`src/rtl/id_ex_operand_stage.sv`:
```
// ID/EX pipeline register with operand forwarding from EX/MEM and MEM/WB.
// The EX slot holds decoded operands. Forwarding is resolved combinationally
// against the registered source indices, so the alu and branch_alu always see
// the newest value of each source register.
module id_ex_operand_stage #(
  parameter int WORD_W = 16,
  parameter int REG_W  = 2,
  parameter int FUNC_W = 4
) (
  input  logic              clk,
  input  logic              reset_n,
  input  logic              stall,
  input  logic              flush,
  input  logic              id_valid,
  input  logic [REG_W-1:0]  id_rs,
  input  logic [REG_W-1:0]  id_rt,
  input  logic [REG_W-1:0]  id_rd,
  input  logic [WORD_W-1:0] id_rs_data,
  input  logic [WORD_W-1:0] id_rt_data,
  input  logic [WORD_W-1:0] id_imm,
  input  logic              id_alu_src,
  input  logic [FUNC_W-1:0] id_func_code,
  input  logic [5:0]        id_br_op,
  input  logic              id_reg_write,
  input  logic              exmem_reg_write,
  input  logic [REG_W-1:0]  exmem_rd,
  input  logic [WORD_W-1:0] exmem_value,
  input  logic              memwb_reg_write,
  input  logic [REG_W-1:0]  memwb_rd,
  input  logic [WORD_W-1:0] memwb_value,
  output logic              ex_valid,
  output logic [WORD_W-1:0] ex_alu_a,
  output logic [WORD_W-1:0] ex_alu_b,
  output logic [WORD_W-1:0] ex_br_a,
  output logic [WORD_W-1:0] ex_br_b,
  output logic [FUNC_W-1:0] ex_func_code,
  output logic [5:0]        ex_br_op,
  output logic [REG_W-1:0]  ex_rd,
  output logic              ex_reg_write,
  output logic [1:0]        ex_fwd_a,
  output logic [1:0]        ex_fwd_b
);

  localparam logic [5:0] BR_NONE  = 6'h3F;
  localparam logic [1:0] SEL_HELD = 2'd0;
  localparam logic [1:0] SEL_EXMEM = 2'd1;
  localparam logic [1:0] SEL_MEMWB = 2'd2;

  logic              valid_q,     valid_d;
  logic [REG_W-1:0]  rs_q,        rs_d;
  logic [REG_W-1:0]  rt_q,        rt_d;
  logic [REG_W-1:0]  rd_q,        rd_d;
  logic [WORD_W-1:0] rs_data_q,   rs_data_d;
  logic [WORD_W-1:0] rt_data_q,   rt_data_d;
  logic [WORD_W-1:0] imm_q,       imm_d;
  logic              alu_src_q,   alu_src_d;
  logic [FUNC_W-1:0] func_q,      func_d;
  logic [5:0]        br_op_q,     br_op_d;
  logic              reg_write_q, reg_write_d;

  logic [WORD_W-1:0] rs_fwd;
  logic [WORD_W-1:0] rt_fwd;
  logic [1:0]        sel_a;
  logic [1:0]        sel_b;

  // Forwarding select: EX/MEM is newer than MEM/WB, so it wins when both match.
  always_comb begin
    sel_a  = SEL_HELD;
    rs_fwd = rs_data_q;
    if (exmem_reg_write && (exmem_rd == rs_q)) begin
      sel_a  = SEL_EXMEM;
      rs_fwd = exmem_value;
    end else if (memwb_reg_write && (memwb_rd == rs_q)) begin
      sel_a  = SEL_MEMWB;
      rs_fwd = memwb_value;
    end

    sel_b  = SEL_HELD;
    rt_fwd = rt_data_q;
    if (exmem_reg_write && (exmem_rd == rt_q)) begin
      sel_b  = SEL_EXMEM;
      rt_fwd = exmem_value;
    end else if (memwb_reg_write && (memwb_rd == rt_q)) begin
      sel_b  = SEL_MEMWB;
      rt_fwd = memwb_value;
    end
  end

  // Next EX slot contents: flush beats stall beats load.
  always_comb begin
    valid_d     = valid_q;
    rs_d        = rs_q;
    rt_d        = rt_q;
    rd_d        = rd_q;
    rs_data_d   = rs_data_q;
    rt_data_d   = rt_data_q;
    imm_d       = imm_q;
    alu_src_d   = alu_src_q;
    func_d      = func_q;
    br_op_d     = br_op_q;
    reg_write_d = reg_write_q;

    if (flush) begin
      valid_d     = 1'b0;
      reg_write_d = 1'b0;
      br_op_d     = BR_NONE;
    end else if (stall) begin
      // Latch the forwarded operands so a producer that retires out of
      // MEM/WB while we are stalled is not lost.
      rs_data_d = rs_fwd;
      rt_data_d = rt_fwd;
    end else begin
      valid_d     = id_valid;
      rs_d        = id_rs;
      rt_d        = id_rt;
      rd_d        = id_rd;
      rs_data_d   = id_rs_data;
      rt_data_d   = id_rt_data;
      imm_d       = id_imm;
      alu_src_d   = id_alu_src;
      func_d      = id_func_code;
      br_op_d     = id_valid ? id_br_op : BR_NONE;
      reg_write_d = id_reg_write & id_valid;
    end
  end

  // EX slot register.
  always_ff @(posedge clk or negedge reset_n) begin
    if (!reset_n) begin
      valid_q     <= 1'b0;
      rs_q        <= '0;
      rt_q        <= '0;
      rd_q        <= '0;
      rs_data_q   <= '0;
      rt_data_q   <= '0;
      imm_q       <= '0;
      alu_src_q   <= 1'b0;
      func_q      <= '0;
      br_op_q     <= BR_NONE;
      reg_write_q <= 1'b0;
    end else begin
      valid_q     <= valid_d;
      rs_q        <= rs_d;
      rt_q        <= rt_d;
      rd_q        <= rd_d;
      rs_data_q   <= rs_data_d;
      rt_data_q   <= rt_data_d;
      imm_q       <= imm_d;
      alu_src_q   <= alu_src_d;
      func_q      <= func_d;
      br_op_q     <= br_op_d;
      reg_write_q <= reg_write_d;
    end
  end

  // Operand muxing and bubble gating toward the EX units.
  always_comb begin
    ex_valid     = valid_q;
    ex_alu_a     = rs_fwd;
    ex_alu_b     = alu_src_q ? imm_q : rt_fwd;
    ex_br_a      = rs_fwd;
    ex_br_b      = rt_fwd;
    ex_func_code = func_q;
    ex_rd        = rd_q;
    ex_reg_write = reg_write_q & valid_q;
    ex_br_op     = valid_q ? br_op_q : BR_NONE;
    ex_fwd_a     = sel_a;
    ex_fwd_b     = sel_b;
  end

endmodule

```
`config.mk`:
```
export PLATFORM = ihp-sg13g2
export DESIGN_NAME = id_ex_operand_stage
export DESIGN_NICKNAME = d
export VERILOG_FILES = /design/src/rtl/id_ex_operand_stage.sv
export SDC_FILE = /design/constraint.sdc
export NUM_CORES = 1
export LEC_CHECK = 0
export BUFFER_PORTS_ARGS = -buffer_cell sg13g2_buf_1
export CORE_MARGIN = 25
export CORE_UTILIZATION = 40
export CTS_BUF_LIST = sg13g2_buf_16
export DETAILED_ROUTE_END_ITERATION = 8
export HOLD_SLACK_MARGIN = 0.1
export PLACE_DENSITY_LB_ADDON = 0.2
export SYNTH_ARGS = -nofsm -noshare
export SYNTH_HDL_FRONTEND = slang
export SYNTH_SLANG_ARGS = --single-unit
```
`constraint.sdc`:
```
create_clock -name clk -period 1.96 [get_ports clk]
set_input_delay 0.49 -clock clk [delete_from_list [all_inputs] [get_ports clk]]
set_output_delay 0.49 -clock clk [all_outputs]
set_load 0.005 [all_outputs]
```
Yosys cells after proc, flatten, opt, wreduce, memory -nomap -nowiden
Cells that the tools add are included.

Output and inout bits: 82. Input bits: 109. Bits in registers: 67. Word-level logic and storage cells: 44.

Reduce and logical (&&, ||, !) cells: 5. Muxes and demuxes: 19. Bitwise gates (word level): 4. Equal/unequal tests: 5.

Operators by type and width (number): $mux 16 (7); $mux 6 (4); $eq 2x2->1 (4); $mux 2 (4); $logic_and 1x1->1 (4); $mux 1 (4); $and 1x1->1 (2); $ne 2x1->1 const B (1); $not 1->1 (2); $reduce_and 2->1 (1).

Depth between registers and ports, before layout
Gate-level depths: netlist of the first run.

Depth after elaboration: 5. Gate-level depth with buffers: 8. Depth with buffers taken out: 5.

Worst setup path after synthesis of the first run
No wires, ideal clock.

Path type: input -> output. Start: in memwb_rd[0]. End: out ex_br_a[10]. Cell stages on the path: 7. Data required time: 1470 ps. Buffers on the path: 3. Arrival time: 1235 ps. Slack: 235 ps. Cell sequence: xor2_1 > or3_1 > buf_4 > buf_4 > a221oi_1 > a21oi_1 > buf_1.

Cells in the longest elaborated chain, start to end: 4.

RTL lines: start: declaration (line 29) `input logic [REG_W-1:0] memwb_rd,`; $eq 2x2->1 (line 73) `end else if (memwb_reg_write && (memwb_rd == rs_q)) begin`; $logic_and 1x1->1 (line 73); $mux 16 (line 73); $mux 16 (line 70) `if (exmem_reg_write && (exmem_rd == rs_q)) begin`; end: declaration (line 34) `output logic [WORD_W-1:0] ex_br_a,`.

Every way passes these cells.

Worst setup path after layout of the first run
Start: in memwb_rd[1]. End: out ex_alu_b[7].

Cells in the longest elaborated chain, start to end: 5.

RTL lines: $eq 2x2->1 (line 83) `end else if (memwb_reg_write && (memwb_rd == rt_q)) begin`; $logic_and 1x1->1 (line 83); $mux 16 (line 83); $mux 16 (line 80) `if (exmem_reg_write && (exmem_rd == rt_q)) begin`; $mux 16 (line 160) `ex_alu_b = alu_src_q ? imm_q : rt_fwd;`; end: declaration (line 33) `output logic [WORD_W-1:0] ex_alu_b,`.

Every way passes these cells.

==> results of run 1 <==
[final timing paths]
check,startpoint,endpoint,slack [ps],cells after the start
worst max-delay path,memwb_rd[1],ex_alu_b[7],1,8
max in group asynchronous,reset_n,rs_data_q[12],910,3
worst min register to register,br_op_q[1],br_op_q[1],310,2
min in group asynchronous,reset_n,rt_data_q[9],650,1
worst max register to register,rs_q[1],rs_data_q[9],550,8
worst min-delay path,br_op_q[1],br_op_q[1],310,2
[per-layer routing]
layer | vias to the layer above | part of all wire, % | GRT usage (%)
Metal5 | - | 0.073 | 0
Metal4 | 6 | 5.4 | 0.425
Metal3 | 224 | 47 | 15.2
Metal2 | 2030 | 48 | 21.4
Metal1 | 2229 | - | -
[flip-flops by register name, indices dropped and copies added (netlist names)]
name,cells
br_op_q,6
ex_rd,2
alu_src_q,1
reg_write_q,1
ex_valid,1
rt_data_q,16
rs_data_q,16
rs_q,2
rt_q,2
imm_q,16
ex_func_code,4
[cells by family after synthesis]
group / Yosys count
buffers and inverters: 81
and+or+nand+nor: 65
DFF: 67
muxes: 26
AOI/OAI and AO/OA: 201
xor gates and xnor gates: 8
[where the power goes]
part | internal [mW] | total (mW) | switching (mW)
Combinational | 0.500 | 1.10 | 0.597
Clock | 1.27 | 1.79 | 0.516
Sequential | 2.08 | 2.15 | 0.0709
[worst min-delay path: stages (launching register included)]
cell	delay, ps
dfrbpq_1	170
a21oi_1	70
nor2_1	30
[per-stage QoR]
stage	utilization (%)	setup TNS, ps	cells	setup WS (ps)	cell area [µm²]
4_1_cts	56.6	-1.63	707	-1.63	9670
5_1_grt	58.8	-1510	729	-73.4	10000
3_5_place_dp	51.3	-933	672	-81.8	8770
6_report	58.8	0	729	1.29	10000
2_1_floorplan	-	0	448	235	7150
3_3_place_gp	51.3	-543	672	-47.8	8770
[cells in the mapped netlist (all sizes together)]
library cell	number	area, µm²
a221oi	32	464
xnor2	4	58.1
nor2	14	109
nor2b	1	9.07
or3	2	25.4
a22oi	33	358
dfrbpq	67	3280
xor2	4	58.1
buf	58	559
nand3	2	18.1
o21ai	97	880
and2	17	154
mux2	26	474
inv	23	129
a21oi	39	354
nand2	23	167
nor3	6	54.4
[layout make-up]
| class | count | area, µm² | share of cell area [%] |
|---|---|---|---|
| flip-flops and latches | 67 | 3280 | 32.7 |
| multi-input cells | 300 | 3210 | 31.9 |
| repair buffers | 309 | 2590 | 25.7 |
| clock buffers | 17 | 771 | 7.67 |
| inverters | 23 | 132 | 1.32 |
| clock inverters | 13 | 70.8 | 0.704 |
[layout by cell type, fill, tap and decap left out, types with 6 or more instances in the layout]
cell      Yosys  final
buf_2        12     24
a21oi_1      39     35
o21ai_1      97     97
buf_16        1     18
nand2_1      23     23
nor2_1       12     12
nor3_1        6      6
buf_4         4      9
dfrbpq_1     67     67
a22oi_1      33     33
mux2_1       25     25
buf_1        38    263
and2_1       17     17
buf_8         3     12
inv_1        21     34
a221oi_1     32     32
[timing repair]
item	in CTS	in global routing
gates resized for setup	5	36
pin swaps	8	25
setup endpoints to repair	21	60
setup buffers	5	23
hold buffers	0	0
==> results.md, run 1 <==
* Placement row count at 34
* Tcrit/Tclk final at 99.9%
* Clock Tree Root: buf_16
* Simple-Gate Fraction of Synth Area at 7.51%
* TritonCTS Buffers at 17
* DIE AREA at 33800 µm²
* Number of H-tree levels at 4
* RSZ-0062 raised after global routing: true
* Crit path cell chain: buf_8 > xor2_1 > or3_1 > buf_8 > buf_8 > a221oi_1 > o21ai_1 > buf_2
* Setup crit start kind: primary input
* Remaining global-route overflow at 0
* Hold Crit Class: reg -> reg
* Most used cell along the critical path: buf_8
* DRT Metal2 WL at roughly 11000 µm
* Status: complete, but fails checks
* Initial DRC count at 392
* WL Metal3 at 10800 µm
* Arr. time, crit path at roughly 1500 ps
* Clock buffer depth at 2
* Least-Margin Pin Slew at approximately 360 ps
* Drt via density at 6.16
* Compound-Gate Fraction of Synth Area at 28.7%
* Setup Skew at 4.33 ps
* GR Util All Layers at 9.08%
* Seq/Total Area, Yosys at 45.9%
* CORE AREA at around 17000 µm²
* Mapped Nets at 557
* Max-slew headroom at ~86%
* Detailed-route wire length at 23200 µm
* Initial antenna violation count at 0
* # DRC at 0
* Final setup fails at 0
* Synth warn at 1
* Netlist Area Pre-Place at 7150 µm²
* Synth Area per Inst at about 16 µm²
* Nets at 827
* Die width at roughly 180 µm
* Worst EP required at 1470 ps
* Share of layout cells above drive strength 1 at 9.88%
* Crit path max fanout at 7
* FILL cells at 927
* Top Family by Delay on Critical Path: buffers and inverters
* Max-cap check violation count at 0
* Worst hold margin at between 300 and 400 ps
* Worst-Skew Late Latency at 210 ps
* Xor and xnor area share after synthesis at 1.62%
* Area grow syn2layout at 40.5%
* Post-synthesis mux area share at ~6.6%
* Critical path class: in -> out
* DP HPWL at 19200 µm
* Slowest stage delay, CP at 210 ps
* Clock slew at reported path FFs at 20 ps
* Setup crit end kind: output port
* Well Taps at 0
* WL/cell at 31.9 µm
* Clock Sinks at 67
* Critical path's slowest cell: a221oi_1
* Initial Utilization at 41.9%
* Placer congestion estimate at 0.584
* Final Critical Period at 1960 ps
* Largest net degree at the start of global routing at 17
* Max-fanout violation count at 1
* Hold Violations, Final at 0
* IO Pins at 191
* Antenna Nets Post-Route at 0
* Sum of buffers and inverters on the critical path at 4
* Max Freq at 511 MHz
* Metal4 routed WL at 1260 µm
* CTS tree: built
* Antenna diodes at 0
* Post-synth cell types at 24
* Global-route wire length before repair at 33700 µm
* Largest family of logic cells by synthesized area: compound AO/OA/AOI/OAI gates
* Power Density at 501 nW/µm²
* Post-synthesis register bit count at 67
* Via count at 4489
* Failing checks: max-fanout violations
* Final slew viol count at 0
* Total Power at 5.04 mW
* Leak at a little over 500 nW
* Port Buffers at 190
* Vias in the first global route at 4606
* Die Y-Extent at 184 µm
* TritonRoute pass-1 iters at 5
* Cells after synthesis at 448
* Max VDD drop at 13.5 mV
(Power assumes the default switching activity.)
==> run 2: changes to the inputs <==
--- a/config.mk
+++ b/config.mk
@@ -5,6 +5,7 @@
 export SDC_FILE = /design/constraint.sdc
 export NUM_CORES = 1
 export LEC_CHECK = 0
+export ABC_AREA = 1
 export BUFFER_PORTS_ARGS = -buffer_cell sg13g2_buf_1
 export CORE_MARGIN = 25
 export CORE_UTILIZATION = 40
==> run 2 against run 1 <==
- largest cell class is now multi-input combinational cells
- worst setup slack better by 38 ps
- sequential power about the same
- clock skew down 2.1 ps
- sequential cell count unchanged
- power down 1.6%
- critical endpoint is now ex_alu_b[11]
- synthesized cell count up 17%
- synthesized area up 4.7%
- core utilization down 2.8 points
- maximum frequency up 2.0%
- the run still ends with max-fanout violations unresolved
==> results.md, run 2 <==
* Most frequent cells in the layout: buf_1, nand2_1, nand3_1
* Netlist Area Pre-Place at 7490 µm² (+4.7%)
* Max Freq at 521 MHz (+2.0%)
* Placer congestion estimate at 0.543 (-7.1%)
* Top cells by area, synth: dfrbpq_1, nand3_1, nand2_1, mux2_1, a22oi_1
* Largest area contributor in the netlist: dfrbpq_1
* Max VDD drop at 9.97 mV (-26%)
* Port Buffers at 190 (unchanged)
* Clock Sinks at 67 (unchanged)
* Most common cell after layout, fill and taps aside: buf_1
* Initial antenna violation count at 0 (unchanged)
* Placed cells at 723 (+7.6%)
* Worst EP required at 1470 ps (about the same)
* Max-slew headroom at 89.9% (+4.1 points)
* Critical path class: in -> out
* Mapped Nets at 634 (+14%)
* Antenna diodes at 0 (unchanged)
* Final setup fails at 0 (unchanged)
* DP HPWL at 19300 µm (+0.62%)
* Seq/Total Area, Yosys at 43.8% (-2.1 points)
* Clock buffer depth at 2 (unchanged)
* Leak at 557 nW (+8.5%)
* Antenna Nets Post-Route at 0 (unchanged)
* DIE AREA at 34900 µm² (+3.4%)
* Share of layout cells above drive strength 1 at 12.6% (+2.7 points)
* Die Y-Extent at 187 µm (+1.7%)
* Top flop regs: imm_q: 16 flops, rs_data_q: 16 flops, rt_data_q: 16 flops
* Most frequent cells after synthesis: nand2_1, nand3_1, dfrbpq_1
* DRT Metal2 WL at 11900 µm (+6.9%)
* Least-Margin Pin Slew at 254 ps (-103 ps)
* Arr. time, crit path at 1430 ps (-40 ps)
* Failing checks: max-fanout violations
* Via count at 4359 (-2.9%)
* Clock slew at reported path FFs at 20 ps (about the same)
* Area grow syn2layout at 34.8%
* Hold Crit Class: reg -> reg
* Setup WS pre-CTS at -73.0 ps (+8.82 ps)
* Placement row count at 35 (+2.9%)
* TritonCTS Buffers at 17 (unchanged)
* Global-route wire length before repair at 32700 µm (-3.0%)
* Synth warn at 1 (unchanged)
* Detailed-route wire length at 23100 µm (-0.79%)
* Clock Tree Root: buf_16
* Tcrit/Tclk final at 98.0% (-1.9 points)
* WL/cell at 30.2 µm (-5.2%)
* Max-fanout violation count at 1 (unchanged)
* Final slew viol count at 0 (unchanged)
* Setup crit end kind: output port
* Number of H-tree levels at 4 (unchanged)
* Post-synth cell types at 21 (-13%)
* Final setup TNS at 0 ps (unchanged)
* Vias in the first global route at 4558 (-1.0%)
* Cells after synthesis at 525 (+17%)
* Final worst slack at 39.1 ps (+37.9 ps)
* CTS tree: built
* RSZ-0062 raised after global routing: true
* TritonRoute pass-1 iters at 4 (-1)
* Final cell count without fillers at 763 (+4.7%)
* Layout Utilization at 56.0% (-2.8 points)
* Initial DRC count at 182 (-54%)
* Synth Area per Inst at 14.3 µm² (-11%)
* Worst hold margin at 284 ps (-24.2 ps)
* Final Critical Period at 1920 ps (-37.9 ps)
* Hold_buf cts at 0 (unchanged)
* WL Metal3 at 10600 µm (-2.3%)
* # DRC at 0 (unchanged)
* Well Taps at 0 (unchanged)
* Setup crit start kind: primary input
* Largest net degree at the start of global routing at 17 (unchanged)
* GR Util All Layers at 8.63% (-0.45 points)
* Top cell type's share of synthesized area at 43.8% (-2.1 points)
* Most common cell in the netlist: nand2_1
* Max-cap check violation count at 0 (unchanged)
* Die width at 187 µm (+1.7%)
* Remaining global-route overflow at 0 (unchanged)
* Ys flop type: dfrbpq_1
* Metal4 routed WL at 570 µm (-55%)
* Initial Utilization at 41.5% (-0.34 points)
* CORE AREA at 18000 µm² (+5.5%)
* Hold Violations, Final at 0 (unchanged)
* Setup Skew at 2.25 ps (-2.07 ps)
* Power Density at 491 nW/µm² (-2.1%)
* IO Pins at 191 (unchanged)
* Worst-Skew Late Latency at 210 ps (about the same)
* Drt via density at 5.71 (-7.2%)
* Post-synthesis register bit count at 67 (unchanged)
* Nets at 861 (+4.1%)
* Crit path max fanout at 8 (+1)
* Status: complete, but fails checks
## run 2: changes by cell type in the layout (fill, tap and decap cells not counted), moves of 35 or more
cell	delta
o21ai_1	-87
buf_1	-38
nand2_1	+97
a21oi_1	-35
nand2_2	+37
nand3_1	+110
## run 2: power breakdown
group          internal [mW]  switching, mW  total, mW
combinational          0.462          0.547       1.01
clock                   1.27          0.521       1.79
sequential              2.08         0.0757       2.15
## run 2: routing by layer
metal	GRT usage [%]	part of all wire (%)	vias to the layer above
Metal5	0	0	-
Metal4	0.182	2.5	0
Metal3	14.1	46	99
Metal2	20.9	52	2003
Metal1	-	-	2257
## run 2: kinds of logic after synthesis
family,count (synthesis),synth area share [%]
buffers and inverters,76,8.55
xor gates and xnor gates,4,0.775
AOI/OAI and AO/OA,42,5.85
and+or+nand+nor,312,35.2
DFF,67,43.8
muxes,24,5.81
## run 2: layout make-up
type | instances | area [µm²]
multi-input cells | 382 | 3620
flip-flops and latches | 67 | 3280
fillers | 1053 | 7940
clock inverters | 13 | 70.8
inverters | 24 | 161
clock buffers | 17 | 771
repair buffers | 260 | 2190
## run 2: worst max-delay path, stage by stage
cell	delay (ps)
buf_16	50
inv_8	20
nand2_2	20
nor2b_2	170
nand2_2	130
buf_8	120
nand2_2	30
nand3_1	150
nand3_1	100
nand2_1	60
buf_2	80
## run 2: path summary, 6_finish.rpt
kind,from,end,slack [ps],cells past startpoint
setup / recovery,memwb_rd[1],ex_alu_b[11],40,11
hold / removal,br_op_q[0],br_op_q[0],280,2
setup reg to reg,rt_q[1],rt_data_q[11],730,11
hold reg to reg,br_op_q[0],br_op_q[0],280,2
max in group asynchronous,reset_n,rs_data_q[9],910,3
min in group asynchronous,reset_n,imm_q[13],630,1
## run 2: per-stage QoR
| stage | area [µm²] | total power, mW |
|---|---|---|
| global placement | 8950 | 3.11 |
| finish | 10100 | 4.95 |
| CTS | 9830 | 4.94 |
| detailed placement | 8950 | 3.12 |
| global route | 10100 | 5.17 |
| floorplan | 7490 | 2.71 |
## run 2: timing repair
item / 4_1_cts / 5_1_grt
setup buffers: 5 / 5
pin swaps: 5 / 12
endpoints found under the setup margin: 9 / 64
hold endpoints to repair: 0 / 0
resized for setup: 2 / 40
==> run 3: changes to the inputs <==
--- a/config.mk
+++ b/config.mk
@@ -5,7 +5,6 @@
 export SDC_FILE = /design/constraint.sdc
 export NUM_CORES = 1
 export LEC_CHECK = 0
-export ABC_AREA = 1
 export BUFFER_PORTS_ARGS = -buffer_cell sg13g2_buf_1
 export CORE_MARGIN = 25
 export CORE_UTILIZATION = 40
==> constraint.sdc (replaced) <==
create_clock -name clk -period 1.6 [get_ports clk]
set_input_delay 0.4 -clock clk [delete_from_list [all_inputs] [get_ports clk]]
set_output_delay 0.4 -clock clk [all_outputs]
set_load 0.005 [all_outputs]
==> run 3 against run 2 <==
- the flow finishes with violations (max-fanout violations, negative setup slack)
- design area up 8.8%
- power grew 32%
- critical path depth decreased by 2
- die area is 3.3% lower
- worst setup slack lost 280 ps
- clock power up 23%
- global-route usage is 1.3 points higher
- count of clock-buffer cells in the layout unchanged
- final cell count increased by 5.9%
- largest cell class is now buffers
- highest routed layer is now Metal5
==> results.md, run 3 (synthesized netlist as in run 1, its figures left out) <==
* Placed cells at 703 (-2.8%)
* Sequential cell area at 3290 µm² (+0.22%)
* Area grow syn2layout at 53.5%
* TritonRoute pass-1 iters at 4 (unchanged)
* Leak at 468 nW (-16%)
* Crit path max fanout at 7 (-1)
* DIE AREA at 33800 µm² (-3.3%)
* Arr. time, crit path at 1440 ps (about the same)
* Clock Tree Root: buf_16
* Failing checks: max-fanout violations, negative setup slack
* Max Freq at between 500 and 600 MHz
* Final cell count without fillers at 808 (+5.9%)
* Max-slew headroom at 82.4% (-7.5 points)
* Clock buffer depth at 2 (unchanged)
* Setup WS pre-CTS at -230 ps (-157 ps)
* Clock slew at reported path FFs at 20 ps (about the same)
* Vias in the first global route at 5037 (+11%)
* Number of H-tree levels at 4 (unchanged)
* Multi-input logic area at 3280 µm² (-9.4%)
* DP HPWL at 19300 µm (about the same)
* GR Util All Layers at 9.91% (+1.3 points)
* Port Buffers at 190 (unchanged)
* Nets at 906 (+5.2%)
* Placer congestion estimate at 0.584 (+7.5%)
* Tcrit/Tclk final at 115%
* Max-fanout violation count at 1 (unchanged)
* Total Power at 6.54 mW (+32%)
* Initial Utilization at 41.9% (+0.34 points)
* Max-cap check violation count at 0 (unchanged)
* Status: complete, but fails checks
* TritonCTS Buffers at 17 (unchanged)
* Setup Skew at 12.9 ps (+10.7 ps)
* DRT Metal2 WL at 12500 µm (+4.5%)
* Hold Crit Class: reg -> reg
* Final Critical Period at 1840 ps
* Die Y-Extent at 184 µm (-1.7%)
* Clock Sinks at 67 (unchanged)
* Worst EP required at 1200 ps (-270 ps)
* Power Density at 595 nW/µm² (+21%)
* Final slew viol count at 0 (unchanged)
* IO Pins at 191 (unchanged)
* WL Metal3 at 11300 µm (+7.4%)
* Max VDD drop at 14.4 mV (+45%)
* Die width at 184 µm (-1.7%)
* CTS tree: built
* Least-Margin Pin Slew at 441 ps (+188 ps)
* Top flop regs: imm_q: 16 flops, rs_data_q: 16 flops, rt_data_q: 16 flops
* Hold Violations, Final at 0 (unchanged)
* FILL cells at 883 (-16%)
* RSZ-0062 raised after global routing: true
* Setup crit start kind: primary input
* Setup crit end kind: output port
* Most common cell after layout, fill and taps aside: buf_1
* Worst-Skew Late Latency at 220 ps (about the same)
* WL/cell at 31.4 µm (+3.8%)
* Remaining global-route overflow at 0 (unchanged)
* Antenna diodes at 0 (unchanged)
* Well Taps at 0 (unchanged)
* CORE AREA at 17100 µm² (-5.3%)
* Via count at 4896 (+12%)
* Placement row count at 34 (-2.9%)
* Detailed-route wire length at 25300 µm (+10%)
* Global-route wire length before repair at 37000 µm (+13%)
* Initial DRC count at 462 (+150%)
* Drt via density at 6.06 (+6.1%)
* # DRC at 0 (unchanged)
* Share of layout cells above drive strength 1 at 17.7% (+5.1 points)
* Most frequent cells in the layout: buf_1, o21ai_1, buf_2
* Critical path class: in -> out
* Initial antenna violation count at 0 (unchanged)
* Largest net degree at the start of global routing at 17 (unchanged)
* Metal4 routed WL at 1530 µm (+170%)
* Final setup fails at 65 (+65)
* Antenna Nets Post-Route at 0 (unchanged)
* Final worst slack at -237 ps (-276 ps)
-- run 3: cell count changes in the layout (fill, tap and decap cells not counted), sizes merged, moves of 15 or more --
cell	before	now
nand3	112	2
nand2	157	23
a21oi	0	39
and2	32	17
buf	277	405
o21ai	10	97
a221oi	0	32
-- run 3: repair_timing --
item,CTS,global route
hold buffers,0,0
endpoints found under the setup margin,67,74
pin swaps,43,26
resized for setup,62,50
setup buffers,73,31
-- run 3: worst paths after layout --
kind,from,to,slack (ps),cells past startpoint
worst max-delay path,memwb_rd[0],ex_alu_b[0],-240,9
worst min-delay path,br_op_q[1],br_op_q[1],310,2
worst max register to register,rt_q[0],rt_data_q[7],-100,14
worst min register to register,br_op_q[1],br_op_q[1],310,2
max in group asynchronous,reset_n,imm_q[1],690,3
min in group asynchronous,reset_n,br_op_q[5],570,1
-- run 3: power by group --
part	switching, mW	internal, mW
Combinational	0.847	0.840
Clock	0.649	1.55
Sequential	0.0935	2.56
-- run 3: cell type report --
type	instances	share of cell area, %
Timing Repair Buffer	388	31.4
Sequential cell	67	30.0
Multi-Input combinational cell	300	29.9
Clock buffer	17	7.02
Inverter	23	1.17
Clock inverter	13	0.644
-- run 3: metal layers --
metal	track usage, %	share of wire (%)
Metal5	0	0.067
Metal4	0.850	6.0
Metal3	15.7	45
Metal2	24.1	49
-- run 3: through the flow --
step           setup TNS [ps]  utilization, %  instance area [µm²]  hold slack [ps]
6_report               -10910            64.3                11000              305
5_1_grt                -15300            64.3                11000              321
4_1_cts                 -9530            62.7                10700              308
3_5_place_dp           -10900            52.7                 9000              302
3_3_place_gp            -8890            52.7                 9000              301
2_1_floorplan               0               -                 7150              283
-- run 3: worst max-delay path: stages --
cell and delay, ps:
buf_16 60, xor2_1 110, or3_1 220, buf_8 120
buf_8 80, a221oi_1 160, buf_2 140, o21ai_1 60
buf_2 90
